## src/rtl/edge_pattern_gen.sv

```systemverilog
// Programmable gated-clock pattern generator: emits n_periods of hi_len/lo_len
// cycles on a registered gclk, with edge-event strobes, busy and done.
// Optional macro EDGE_PATTERN_GEN_INV_OUT_EN adds a registered gclk_n output.
module edge_pattern_gen #(
  parameter int CNT_W = 8
) (
  input  logic             clk,
  input  logic             rst,
  input  logic             start,
  input  logic             stop,
  input  logic [CNT_W-1:0] hi_len,
  input  logic [CNT_W-1:0] lo_len,
  input  logic [CNT_W-1:0] n_periods,
  output logic             gclk,
  output logic             pos_evt,
  output logic             neg_evt,
  output logic             busy,
  output logic             done
`ifdef EDGE_PATTERN_GEN_INV_OUT_EN
  ,
  output logic             gclk_n
`endif
);

  typedef enum logic [1:0] {
    IDLE = 2'd0,
    HIGH = 2'd1,
    LOW  = 2'd2
  } state_t;

  localparam logic [CNT_W-1:0] ONE = CNT_W'(1);

  state_t           state, next_state;
  logic [CNT_W-1:0] hi_q, lo_q, n_q;
  logic [CNT_W-1:0] ph_cnt, ph_nxt;
  logic [CNT_W-1:0] per_cnt, per_nxt, per_inc;
  logic             stop_pend, pend_nxt;
  logic             done_nxt;
  logic             ld;
  logic [CNT_W-1:0] hi_eff, lo_eff;

  // A zero phase length would stall the pattern, so it is stretched to one cycle.
  assign hi_eff  = (hi_q == '0) ? ONE : hi_q;
  assign lo_eff  = (lo_q == '0) ? ONE : lo_q;
  assign per_inc = per_cnt + ONE;

  always_ff @(posedge clk or posedge rst) begin
    if (rst) begin
      state     <= IDLE;
      hi_q      <= '0;
      lo_q      <= '0;
      n_q       <= '0;
      ph_cnt    <= '0;
      per_cnt   <= '0;
      stop_pend <= 1'b0;
      gclk      <= 1'b0;
      pos_evt   <= 1'b0;
      neg_evt   <= 1'b0;
      busy      <= 1'b0;
      done      <= 1'b0;
    end else begin
      state     <= next_state;
      ph_cnt    <= ph_nxt;
      per_cnt   <= per_nxt;
      stop_pend <= pend_nxt;
      if (ld) begin
        hi_q <= hi_len;
        lo_q <= lo_len;
        n_q  <= n_periods;
      end
      // Outputs are registered from the next state so they align with it.
      gclk    <= (next_state == HIGH);
      pos_evt <= (next_state == HIGH) && (state != HIGH);
      neg_evt <= (next_state == LOW) && (state != LOW);
      busy    <= (next_state != IDLE);
      done    <= done_nxt;
    end
  end

`ifdef EDGE_PATTERN_GEN_INV_OUT_EN
  always_ff @(posedge clk or posedge rst) begin
    if (rst) gclk_n <= 1'b0;
    else     gclk_n <= (next_state == LOW);
  end
`endif

  always_comb begin
    next_state = state;
    ph_nxt     = ph_cnt;
    per_nxt    = per_cnt;
    pend_nxt   = stop_pend;
    done_nxt   = 1'b0;
    ld         = 1'b0;
    case (state)
      IDLE: begin
        // stop is ignored here, including when it arrives together with start.
        pend_nxt = 1'b0;
        if (start) begin
          ld         = 1'b1;
          ph_nxt     = '0;
          per_nxt    = '0;
          next_state = HIGH;
        end
      end
      HIGH: begin
        if (stop) pend_nxt = 1'b1;
        if (ph_cnt == hi_eff - ONE) begin
          ph_nxt     = '0;
          next_state = LOW;
        end else begin
          ph_nxt = ph_cnt + ONE;
        end
      end
      LOW: begin
        if (stop) pend_nxt = 1'b1;
        if (ph_cnt == lo_eff - ONE) begin
          ph_nxt  = '0;
          per_nxt = per_inc;
          if (((n_q != '0) && (per_inc == n_q)) || stop_pend || stop) begin
            next_state = IDLE;
            done_nxt   = 1'b1;
            pend_nxt   = 1'b0;
          end else begin
            next_state = HIGH;
          end
        end else begin
          ph_nxt = ph_cnt + ONE;
        end
      end
      default: begin
        next_state = IDLE;
      end
    endcase
  end

endmodule

```

## config.mk

```make
export PLATFORM = ihp-sg13g2
export DESIGN_NAME = edge_pattern_gen
export DESIGN_NICKNAME = d
export VERILOG_FILES = /design/src/rtl/edge_pattern_gen.sv
export SDC_FILE = /design/constraint.sdc
export NUM_CORES = 1
export LEC_CHECK = 0
export ABC_AREA = 0
export ABC_CLOCK_PERIOD_IN_PS = 1800
export BUFFER_PORTS_ARGS = -buffer_cell sg13g2_buf_2
export CAP_MARGIN = 25
export CORE_UTILIZATION = 35
export CTS_CLUSTER_DIAMETER = 80
export CTS_CLUSTER_SIZE = 4
export DETAILED_ROUTE_END_ITERATION = 12
export MAX_ROUTING_LAYER = Metal4
export PLACE_DENSITY_LB_ADDON = 0.2
export RECOVER_POWER = 25
export SLEW_MARGIN = 20
export SYNTH_ARGS = -nofsm -noshare
export SYNTH_HDL_FRONTEND = slang
export SYNTH_SLANG_ARGS = --single-unit
```

## constraint.sdc

```tcl
create_clock -name clk -period 1.8 [get_ports clk]
set_input_delay 0.09 -clock clk [delete_from_list [all_inputs] [get_ports clk]]
set_output_delay 0.09 -clock clk [all_outputs]
set_load 0.05 [all_outputs]
```

# Yosys cells after proc, flatten, opt, wreduce, memory -nomap -nowiden
# Index checks and enable logic that the tools add are counted.
[op_classes] addsub=4 eq_ne=11 reduce_logical=14 muxes=22
[ops] cell="$mux 8" count=6
[ops] cell="$eq 8x8->1" count=3
[ops] cell="$pmux 8 s3" count=1
[ops] cell="$add 8x1->8 const B" count=2
[ops] cell="$logic_not 8->1" count=2
[ops] cell="$pmux 8 s2" count=1
[ops] cell="$sub 8x1->8 const B" count=2
[ops] cell="$mux 1" count=9
[ops] cell="$reduce_bool 8->1" count=1
[ops] cell="$mux 2" count=3
[ops] cell="$ne 2x2->1 const B" count=3
[ops] cell="$pmux 2 s3" count=1
[ops] cell="$eq 2x1->1 const B" count=2
[ops] cell="$eq 2x2->1 const B" count=2
[ops] cell="$reduce_bool 2->1" count=2
[ops] cell="$logic_and 1x1->1" count=3
[ops] cell="$pmux 1 s3" count=1
[ops] cell="$reduce_and 3->1" count=1
[ops] cell="$reduce_bool 3->1" count=1
[ops] cell="$logic_not 2->1" count=1
[ops] cell="$logic_or 1x1->1" count=2
[ops] cell="$ne 2x1->1 const B" count=1
[ops] cell="$reduce_and 2->1" count=1
[word_totals] wordCells=63 out_inout_bits=5 regBits=48

# Depth between registers and ports, before layout
# Gate-level depths: netlist (run 1).
[depth] ltp_word=10 ltp_mapped=9

# Least setup slack after synthesis (run 1)
# OpenSTA, ideal clock, no wires.
[synth_path] path_type="reg-to-reg" start="register gclk (netlist name)" end="register ph_cnt[7]" arrival_ns=1.283 path_stages_with_launch=8 path_slack_ns=0.396 n_path_buf=0 cell_sequence="dfrbpq_1 -> nor3_1 -> a21oi_1 -> nand4_1 -> nor3_1 -> nand3_1 -> xor2_1 -> nor2_1"
[synth_rtl] item="to (signal assigned)" line="63" rtl="ph_cnt <= ph_nxt;"
[synth_rtl] item="to (decl)" line="35" rtl="logic [CNT_W-1:0] ph_cnt, ph_nxt;"

# Final worst setup path (run 1)
[layout_path] start="register lo_q[3]" end="register per_cnt[6]"
[layout_via] elab_chain_len=6
[layout_rtl] item="from (decl)" line="34" rtl="logic [CNT_W-1:0] hi_q, lo_q, n_q;"
[layout_rtl] item="from (signal assigned)" line="68" rtl="lo_q <= lo_len;"
[layout_rtl] item="$logic_not 8->1" line="44" rtl="assign lo_eff = (lo_q == '0) ? ONE : lo_q;"
[layout_rtl] item="$mux 8 (*)" line="44"
[layout_rtl] item="$sub 8x1->8 (*)" line="116" rtl="if (ph_cnt == lo_eff - ONE) begin"
[layout_rtl] item="$eq 8x8->1 (*)" line="116"
[layout_rtl] item="$ne 2x2->1 (no line) (*)"
[layout_rtl] item="$reduce_and 3->1 (no line) (*)"
[layout_rtl] item="to (signal assigned)" line="64" rtl="per_cnt <= per_nxt;"
[layout_rtl] item="to (decl)" line="36" rtl="logic [CNT_W-1:0] per_cnt, per_nxt, per_inc;"
# Every way passes the cells marked *; elsewhere a longest branch is shown, timed or not.
# A chain may end at the register's enable or synchronous reset.

==> flow_summary.json, run 1 <==
{
  "status": "finished, final reports clean",
  "max_freq_ghz": 0.613,
  "synth_ff_type": "dfrbpq_1",
  "synthMuxAreaShare_pct": 9.97,
  "crit_required_ns": 1.92,
  "clockRootBuffer": "buf_4",
  "final_common_cell": "dfrbpq_1",
  "via_per_inst": 6.34,
  "hpwlAfterDp_um": 6970,
  "setup_tns_ns": 0,
  "reg2reg_slack_ns": 0.17,
  "startpoint_type": "flip-flop",
  "powerDensity_nw_per_um2": 324,
  "synth_comb_area_leader": "simple AND/OR/NAND/NOR gates",
  "cp_num_buf_inv": 0,
  "rsz0062_at_grt": "false",
  "drive_above_1_share_pct": 14.8,
  "cpLargestDelayFamily": "simple AND/OR/NAND/NOR gates",
  "synth_area_leader_cell": "dfrbpq_1",
  "nNetsFinal": 388,
  "drtIter0Drc": 120,
  "cts_tree": "built",
  "clk_latency_ns": 0.24,
  "crit_chain": "nor4_2 > nand3_1 > a21o_1 > a22oi_1 > nand4_1 > nand2_2 > o21ai_1",
  "final_util_pct": 40.1,
  "grt_start_max_net_pins": 9,
  "die_h_um": 156,
  "synth-simple-area-share_pct": 23.4,
  "synth_xor_area_share_pct": 6.84,
  "reg2reg_depth": 7,
  "drv_fanout": 0,
  "multi_input_area_um2": 2600,
  "cp_slowest_cell": "nand4_1",
  "antenna_found_initial": 0,
  "drv_slew": 0,
  "peakVddDrop_mv": 7.12,
  "yosys.area.top_type_share_pct": 45.2,
  "setup_viol_count_final": 0,
  "cts_sinks": 47,
  "wl_per_cell_um": 25.4,
  "num_antenna_cells": 0,
  "r2r_end": "per_cnt[6]",
  "yosys_warnings": 1,
  "taps": 0,
  "cts_max_level": 3,
  "n_fill_cell": 870,
  "grt_use_total_pct": 7.50,
  "synth-seq-cells": 47,
  "cts_buffer_depth": 2,
  "p_leak_nw": 555,
  "grt_pass1_wl_um": 14700,
  "critical_path.max_stage_delay_ns": 0.29,
  "fp.dieW_um": 156,
  "worst_slew_pin_slew_ns": 0.452,
  "min_period_ns": 1.63,
  "start_util_pct": 36.2,
  "syn_area_um2": 5100,
  "syn_area_per_cell_um2": 16.7,
  "synth_compound_area_share_pct": 10.6,
  "crit_fanout": 8,
  "drc": 0,
  "vias": 2275,
  "synth_cells": 306,
  "drtPass1Iterations": 4,
  "core.rowCount": 31,
  "clk_pin_slew_worst_paths_ns": 0.05,
  "area_growth_pct": 10.5,
  "drt_wl_total_um": 9130,
  "critPathArrivalTime_ns": 1.75,
  "path_depth": 7,
  "layout_common_cells": "dfrbpq_1, buf_2, mux2_1",
  "pin_count": 33,
  "endpoint": "per_cnt[6]",
  "place.gp.congestion": 0.590,
  "core-area_um2": 14100,
  "fp.dieArea_um2": 24200,
  "grt_pass1_vias": 2335,
  "numPortBuffers": 32,
  "final-seq-area_um2": 2300,
  "r2r_start": "lo_q[3]",
  "grt_overflow": 0,
  "synthTopCellsByArea": "dfrbpq_1, mux2_1, xnor2_1",
  "cts_inserted_buffers": 9,
  "post-route-period-util_pct": 90.7,
  "path_class": "flip-flop to flip-flop",
  "synth_nets": 334,
  "maxSlewHeadroom_pct": 82.0,
  "drv_cap": 0,
  "final_hold_viol_count": 0,
  "cp-startpoint": "lo_q[3]",
  "skew_ns": 0.0112,
  "synth_cell_type_count": 32,
  "holdCritStartpoint": "hi_len[6]",
  "critPathCaptureType": "flip-flop",
  "hp-class": "primary input to flip-flop",
  "yosysSeqAreaShare_pct": 45.2,
  "ant_nets": 0
}
[flip-flops by register name (all words and copies together), names as in the netlist]
signal,flops
busy,1
done,1
gclk,1
hi_q,8
lo_q,8
n_q,8
neg_evt,1
per_cnt,8
ph_cnt,8
pos_evt,1
state,1
stop_pend,1
[cells in the mapped netlist (2+ instances only)]
master	number
mux2_1	28
or2_2	2
inv_1	22
nand2_1	12
nor2_1	25
buf_1	7
o21ai_1	14
a21o_1	5
or2_1	6
and2_1	3
nor3_1	12
a21oi_1	16
nor2b_1	6
or3_1	7
nand3_1	17
dfrbpq_1	47
nand4_1	11
buf_2	2
or4_1	3
a22oi_1	11
and4_1	2
xor2_1	8
nor4_1	9
xnor2_1	16
a221oi_1	5
nor4_2	3
and3_1	2
[per-layer routing]
layer	routed length (µm)	vias to the layer above	global-route usage [%]
Metal1	-	1244	-
Metal2	4740	1018	13.1
Metal3	4320	13	8.97
Metal4	67	0	0
Metal5	0	-	-
[cells by family after synthesis]
kind of cell / count (synthesis)
flip-flops: 47
buffers and inverters: 32
AO/OA/AOI/OAI: 52
XOR/XNOR: 24
multiplexers: 28
AND/OR/NAND/NOR: 123
[per-stage QoR]
stage	std cells	power [W]	hold slack (ns)	area [µm²]	setup slack, ns
floorplan	306	0.00139	0.207	5100	0.396
global placement	346	0.00142	0.273	5460	0.160
detailed placement	346	0.00142	0.278	5460	0.139
CTS	356	0.00184	0.0229	5590	0.112
global route	359	0.00188	0.00175	5630	0.00636
finish	359	0.00183	0.0318	5630	0.167
[area by class of cell]
cell class	count	area share, %
clock buffer	9	2.32
clock inverter	1	0.0966
inverter	22	2.13
multi-input combinational	227	46.1
sequential	47	40.9
timing repair buffer	53	8.44
[worst min path at each step]
stage | end | cells after the start | slack, ns
3_3_place_gp | stop_pend | 2 | 0.27
5_1_grt | hi_q[3] | 2 | 0.002
2_1_floorplan | stop_pend | 2 | 0.21
3_5_place_dp | stop_pend | 2 | 0.28
4_1_cts | hi_q[6] | 2 | 0.02
6_report | hi_q[6] | 2 | 0.03
[where the power goes]
| part | total, W | internal, W | switching [W] |
|---|---|---|---|
| Clock | 0.000430 | 0.000186 | 0.000243 |
| Combinational | 0.0000364 | 0.0000178 | 0.0000186 |
| Sequential | 0.00136 | 0.00136 | 0.0000000000000000000278 |
[timing repair]
| action | 4_1_cts | 5_1_grt |
|---|---|---|
| setup buffers | 0 | 2 |
| resized for setup | 0 | 1 |
| endpoints found under the hold margin | 0 | 1 |
| endpoints found under the setup margin | 0 | 7 |
| hold buffers | 0 | 1 |
Note: power is estimated with default switching activity, not from simulation.
==> run 2, diff against run 1 <==
--- a/config.mk
+++ b/config.mk
@@ -8,3 +8,3 @@
 export ABC_AREA = 0
-export ABC_CLOCK_PERIOD_IN_PS = 1800
+export ABC_CLOCK_PERIOD_IN_PS = 1630
 export BUFFER_PORTS_ARGS = -buffer_cell sg13g2_buf_2
@@ -16,3 +16,2 @@
 export MAX_ROUTING_LAYER = Metal4
-export PLACE_DENSITY_LB_ADDON = 0.2
 export RECOVER_POWER = 25
==> constraint.sdc (replaced) <==
create_clock -name clk -period 1.63 [get_ports clk]
set_input_delay 0.0815 -clock clk [delete_from_list [all_inputs] [get_ports clk]]
set_output_delay 0.0815 -clock clk [all_outputs]
set_load 0.1 [all_outputs]
==> flow_summary.json, run 2 (same netlist as run 1, synthesis figures left out) <==
{
  "nNetsFinal": 400,
  "critPathArrivalTime_ns": 1.64,
  "status": "finished, final reports clean",
  "critPathCaptureType": "flip-flop",
  "drv_cap": 0,
  "drv_slew": 0,
  "drtIter0Drc": 162,
  "design_area_um2": 5700,
  "cts_buffer_depth": 2,
  "wl_per_cell_um": 25.0,
  "crit_fanout": 7,
  "cp_num_buf_inv": 1,
  "grt_pass1_wl_um": 15100,
  "area_growth_pct": 11.9,
  "post-route-period-util_pct": 93.7,
  "ant_nets": 0,
  "grt_pass1_vias": 2444,
  "cts_max_level": 3,
  "path_class": "flip-flop to flip-flop",
  "final_util_pct": 40.6,
  "worst_slew_pin_slew_ns": 0.339,
  "hold_buffers": 0,
  "cpLargestDelayFamily": "simple AND/OR/NAND/NOR gates",
  "critical_path.max_stage_delay_ns": 0.24,
  "crit_chain": "nor4_2 > nand3_1 > a21o_1 > a22oi_1 > nand4_1 > buf_2 > nand2_2 > o21ai_1",
  "core.rowCount": 31,
  "skew_ns": 0.00796,
  "cp_slowest_cell": "dfrbpq_1",
  "n_fill_cell": 886,
  "hp-class": "primary input to flip-flop",
  "via_per_inst": 6.43,
  "cts_inserted_buffers": 9,
  "core-area_um2": 14100,
  "clk_pin_slew_worst_paths_ns": 0.05,
  "grt_overflow": 0,
  "peakVddDrop_mv": 4.08,
  "min_period_ns": 1.53,
  "setup_viol_count_final": 0,
  "powerDensity_nw_per_um2": 350,
  "drtPass1Iterations": 4,
  "antenna_found_initial": 0,
  "final.setup.worst_slack_ns": 0.103,
  "cts_tree": "built",
  "maxSlewHeadroom_pct": 86.5,
  "fp.dieW_um": 156,
  "fp.dieArea_um2": 24200,
  "die_h_um": 156,
  "vias": 2386,
  "start_util_pct": 36.2,
  "drt_wl_total_um": 9260,
  "grt_start_max_net_pins": 9,
  "grt_use_total_pct": 7.57,
  "cts_sinks": 47,
  "place.gp.congestion": 0.580,
  "p_leak_nw": 546,
  "hpwlAfterDp_um": 7180,
  "clockRootBuffer": "buf_4",
  "layout_common_cells": "dfrbpq_1, buf_2, buf_1",
  "crit_required_ns": 1.74,
  "dp_slack_ns": 0.0483,
  "num_antenna_cells": 0,
  "clk_latency_ns": 0.23,
  "final_common_cell": "dfrbpq_1",
  "max_freq_ghz": 0.655,
  "drv_fanout": 0,
  "startpoint_type": "flip-flop",
  "drive_above_1_share_pct": 14.6,
  "placed_cell_area_um2": 5540,
  "final_hold_viol_count": 0,
  "taps": 0,
  "pin_count": 33,
  "numPortBuffers": 32,
  "drc": 0
}
run 2: metrics by stage:
step                instances  hold WS (ns)  total power [W]  setup TNS, ns
floorplan                 306         0.198          0.00154              0
detailed placement        360         0.274          0.00156              0
CTS                       370        0.0260          0.00201              0
finish                    371        0.0344          0.00200              0
global placement          360         0.273          0.00156              0
global route              371       0.00672          0.00206        -0.0561
run 2: worst paths after layout:
| check | start | to | slack, ns | cells past startpoint |
|---|---|---|---|---|
| hold reg to reg | stop_pend | stop_pend | 0.30 | 2 |
| setup reg to reg | lo_q[2] | per_cnt[6] | 0.10 | 8 |
| hold / removal | n_periods[0] | n_q[0] | 0.03 | 2 |
| setup / recovery | lo_q[2] | per_cnt[6] | 0.10 | 8 |
| min in group asynchronous | rst | ph_cnt[7] | 0.13 | 2 |
| max in group asynchronous | rst | lo_q[5] | 0.96 | 4 |
run 2: area by class of cell:
type	count	area, µm²	share of cell area, %
clock buffer	9	131	2.29
clock inverter	1	5.44	0.0954
inverter	22	120	2.10
multi-input combinational	227	2610	45.7
sequential	47	2300	40.4
timing repair buffer	65	537	9.41
run 2: metal layers:
metal	global-route usage [%]	wire length, µm
Metal2	13.6	4810
Metal3	8.68	4230
Metal4	0.132	224
Metal5	-	0
run 2: power breakdown:
| part | switching, W | internal, W |
|---|---|---|
| Sequential | 0.0000000000000000000343 | 0.00150 |
| Clock | 0.000249 | 0.000205 |
| Combinational | 0.0000214 | 0.0000191 |
run 2: timing repair:
item	in CTS	in global routing
setup endpoints to repair	0	17
resized for setup	0	3
setup buffers	0	1
==> run 3, diff against run 2 <==
- ABC_CLOCK_PERIOD_IN_PS: 1630 -> 1920
- CORE_UTILIZATION: 35 -> 45
- RECOVER_POWER: 25 -> 50
- clock period: 1.63 -> 1.92 ns (I/O delays scaled with it)
==> flow_summary.json, run 3 (same netlist as run 1, synthesis figures left out) <==
{
  "status": "finished, final reports clean",
  "fp.dieW_um": 141,
  "grt_overflow": 0,
  "setup_viol_count_final": 0,
  "core-area_um2": 10800,
  "peakVddDrop_mv": 3.43,
  "critPathCaptureType": "flip-flop",
  "start_util_pct": 47.1,
  "critPathArrivalTime_ns": 1.82,
  "grt_use_total_pct": 8.95,
  "grt_pass1_vias": 2425,
  "power_w": 0.00170,
  "worst_slew_pin_slew_ns": 0.419,
  "reg2reg_depth": 7,
  "post-route-period-util_pct": 88.9,
  "p_leak_nw": 354,
  "numPortBuffers": 32,
  "core.rowCount": 27,
  "n_fill_cell": 623,
  "max_freq_ghz": 0.586,
  "cts_buffer_depth": 2,
  "taps": 0,
  "final_common_cell": "dfrbpq_1",
  "grt_start_max_net_pins": 9,
  "r2r_start": "lo_q[1]",
  "cts_max_level": 3,
  "hold_ws_ns": 0.0527,
  "ant_nets": 0,
  "place_inst": 347,
  "drv_fanout": 0,
  "pin_count": 33,
  "maxSlewHeadroom_pct": 83.3,
  "drc": 0,
  "drive_above_1_share_pct": 12.9,
  "antenna_found_initial": 0,
  "path_class": "flip-flop to flip-flop",
  "grt_busiest_layer": "Metal2",
  "multi_input_area_um2": 2590,
  "hold_buffers": 0,
  "powerDensity_nw_per_um2": 305,
  "clockRootBuffer": "buf_4",
  "r2r_end": "ph_cnt[3]",
  "globalRoutemetal3Util_pct": 10.3,
  "min_period_ns": 1.71,
  "cts_sinks": 47,
  "clk_pin_slew_worst_paths_ns": 0.05,
  "vias": 2329,
  "instances_no_fill": 357,
  "use_metal2_pct": 16.0,
  "clk_latency_ns": 0.23,
  "num_antenna_cells": 0,
  "crit_required_ns": 2.03,
  "area_growth_pct": 9.36,
  "final_hold_viol_count": 0,
  "place.gp.congestion": 0.580,
  "endpoint": "ph_cnt[3]",
  "cts_inserted_buffers": 9,
  "cp-startpoint": "lo_q[1]",
  "wl_per_cell_um": 24.9,
  "drv_slew": 0,
  "die_h_um": 141,
  "layout_common_cells": "dfrbpq_1, buf_2, mux2_1",
  "drtPass1Iterations": 4,
  "final-seq-area_um2": 2300,
  "reg2reg_slack_ns": 0.21,
  "startpoint_type": "flip-flop",
  "drt_wl_total_um": 8880,
  "rsz0062_at_grt": "false",
  "grt_use_metal4_pct": 0.0697,
  "cts_setup_buffers": 0,
  "cts_resized": 0,
  "grt_pass1_wl_um": 14700,
  "cts_tree": "built",
  "holdCritStartpoint": "hi_len[6]",
  "drv_cap": 0,
  "drtIter0Drc": 217,
  "crit_fanout": 8,
  "hpwlAfterDp_um": 6840,
  "skew_ns": 0.00741,
  "fp.dieArea_um2": 20000,
  "via_per_inst": 6.52,
  "nNetsFinal": 386,
  "setup_tns_ns": 0,
  "hp-class": "primary input to flip-flop"
}
[run 3: per-layer routing]
| metal | vias up | part of all wire [%] | wire [µm] |
|---|---|---|---|
| Metal5 | - | 0 | 0 |
| Metal4 | 0 | 1.3 | 116 |
| Metal3 | 24 | 47 | 4130 |
| Metal2 | 1065 | 52 | 4630 |
| Metal1 | 1240 | - | - |
[run 3: worst max-delay path: stages (launching register included)]
cell and delay [ns]:
dfrbpq_1 0.26, nor3_1 0.30, xnor2_1 0.13, a221oi_1 0.14
a21o_1 0.14, nand4_1 0.31, nand3_1 0.24, nor2_1 0.07
[run 3: metrics by stage]
step | setup WS [ns] | utilization (%) | cell area, µm²
6_report | 0.213 | 51.5 | 5570
5_1_grt | 0.0411 | 51.5 | 5570
4_1_cts | 0.203 | 51.5 | 5580
3_5_place_dp | 0.227 | 50.3 | 5440
3_3_place_gp | 0.307 | 50.3 | 5440
2_1_floorplan | 0.335 | - | 5100
[run 3: report_power, final]
group	total [W]	switching [W]	internal (W)
combinational	0.0000334	0.0000175	0.0000159
clock	0.000390	0.000215	0.000174
sequential	0.00128	0.0000000000000000000263	0.00128
[run 3: how the worst min path moves through the flow]
stage                      endpoint  slack [ns]  cells past startpoint
after global routing        hi_q[4]        0.02                      2
after detailed placement  stop_pend        0.28                      2
after floorplan           stop_pend        0.21                      2
after global placement    stop_pend        0.27                      2
after CTS                    n_q[1]        0.04                      2
final                       hi_q[6]        0.05                      2
[run 3: layout make-up]
type,instances,share of cell area (%)
clock buffer,9,2.34
clock inverter,1,0.0977
inverter,22,2.15
multi-input combinational,227,46.5
sequential,47,41.3
timing repair buffer,51,7.62
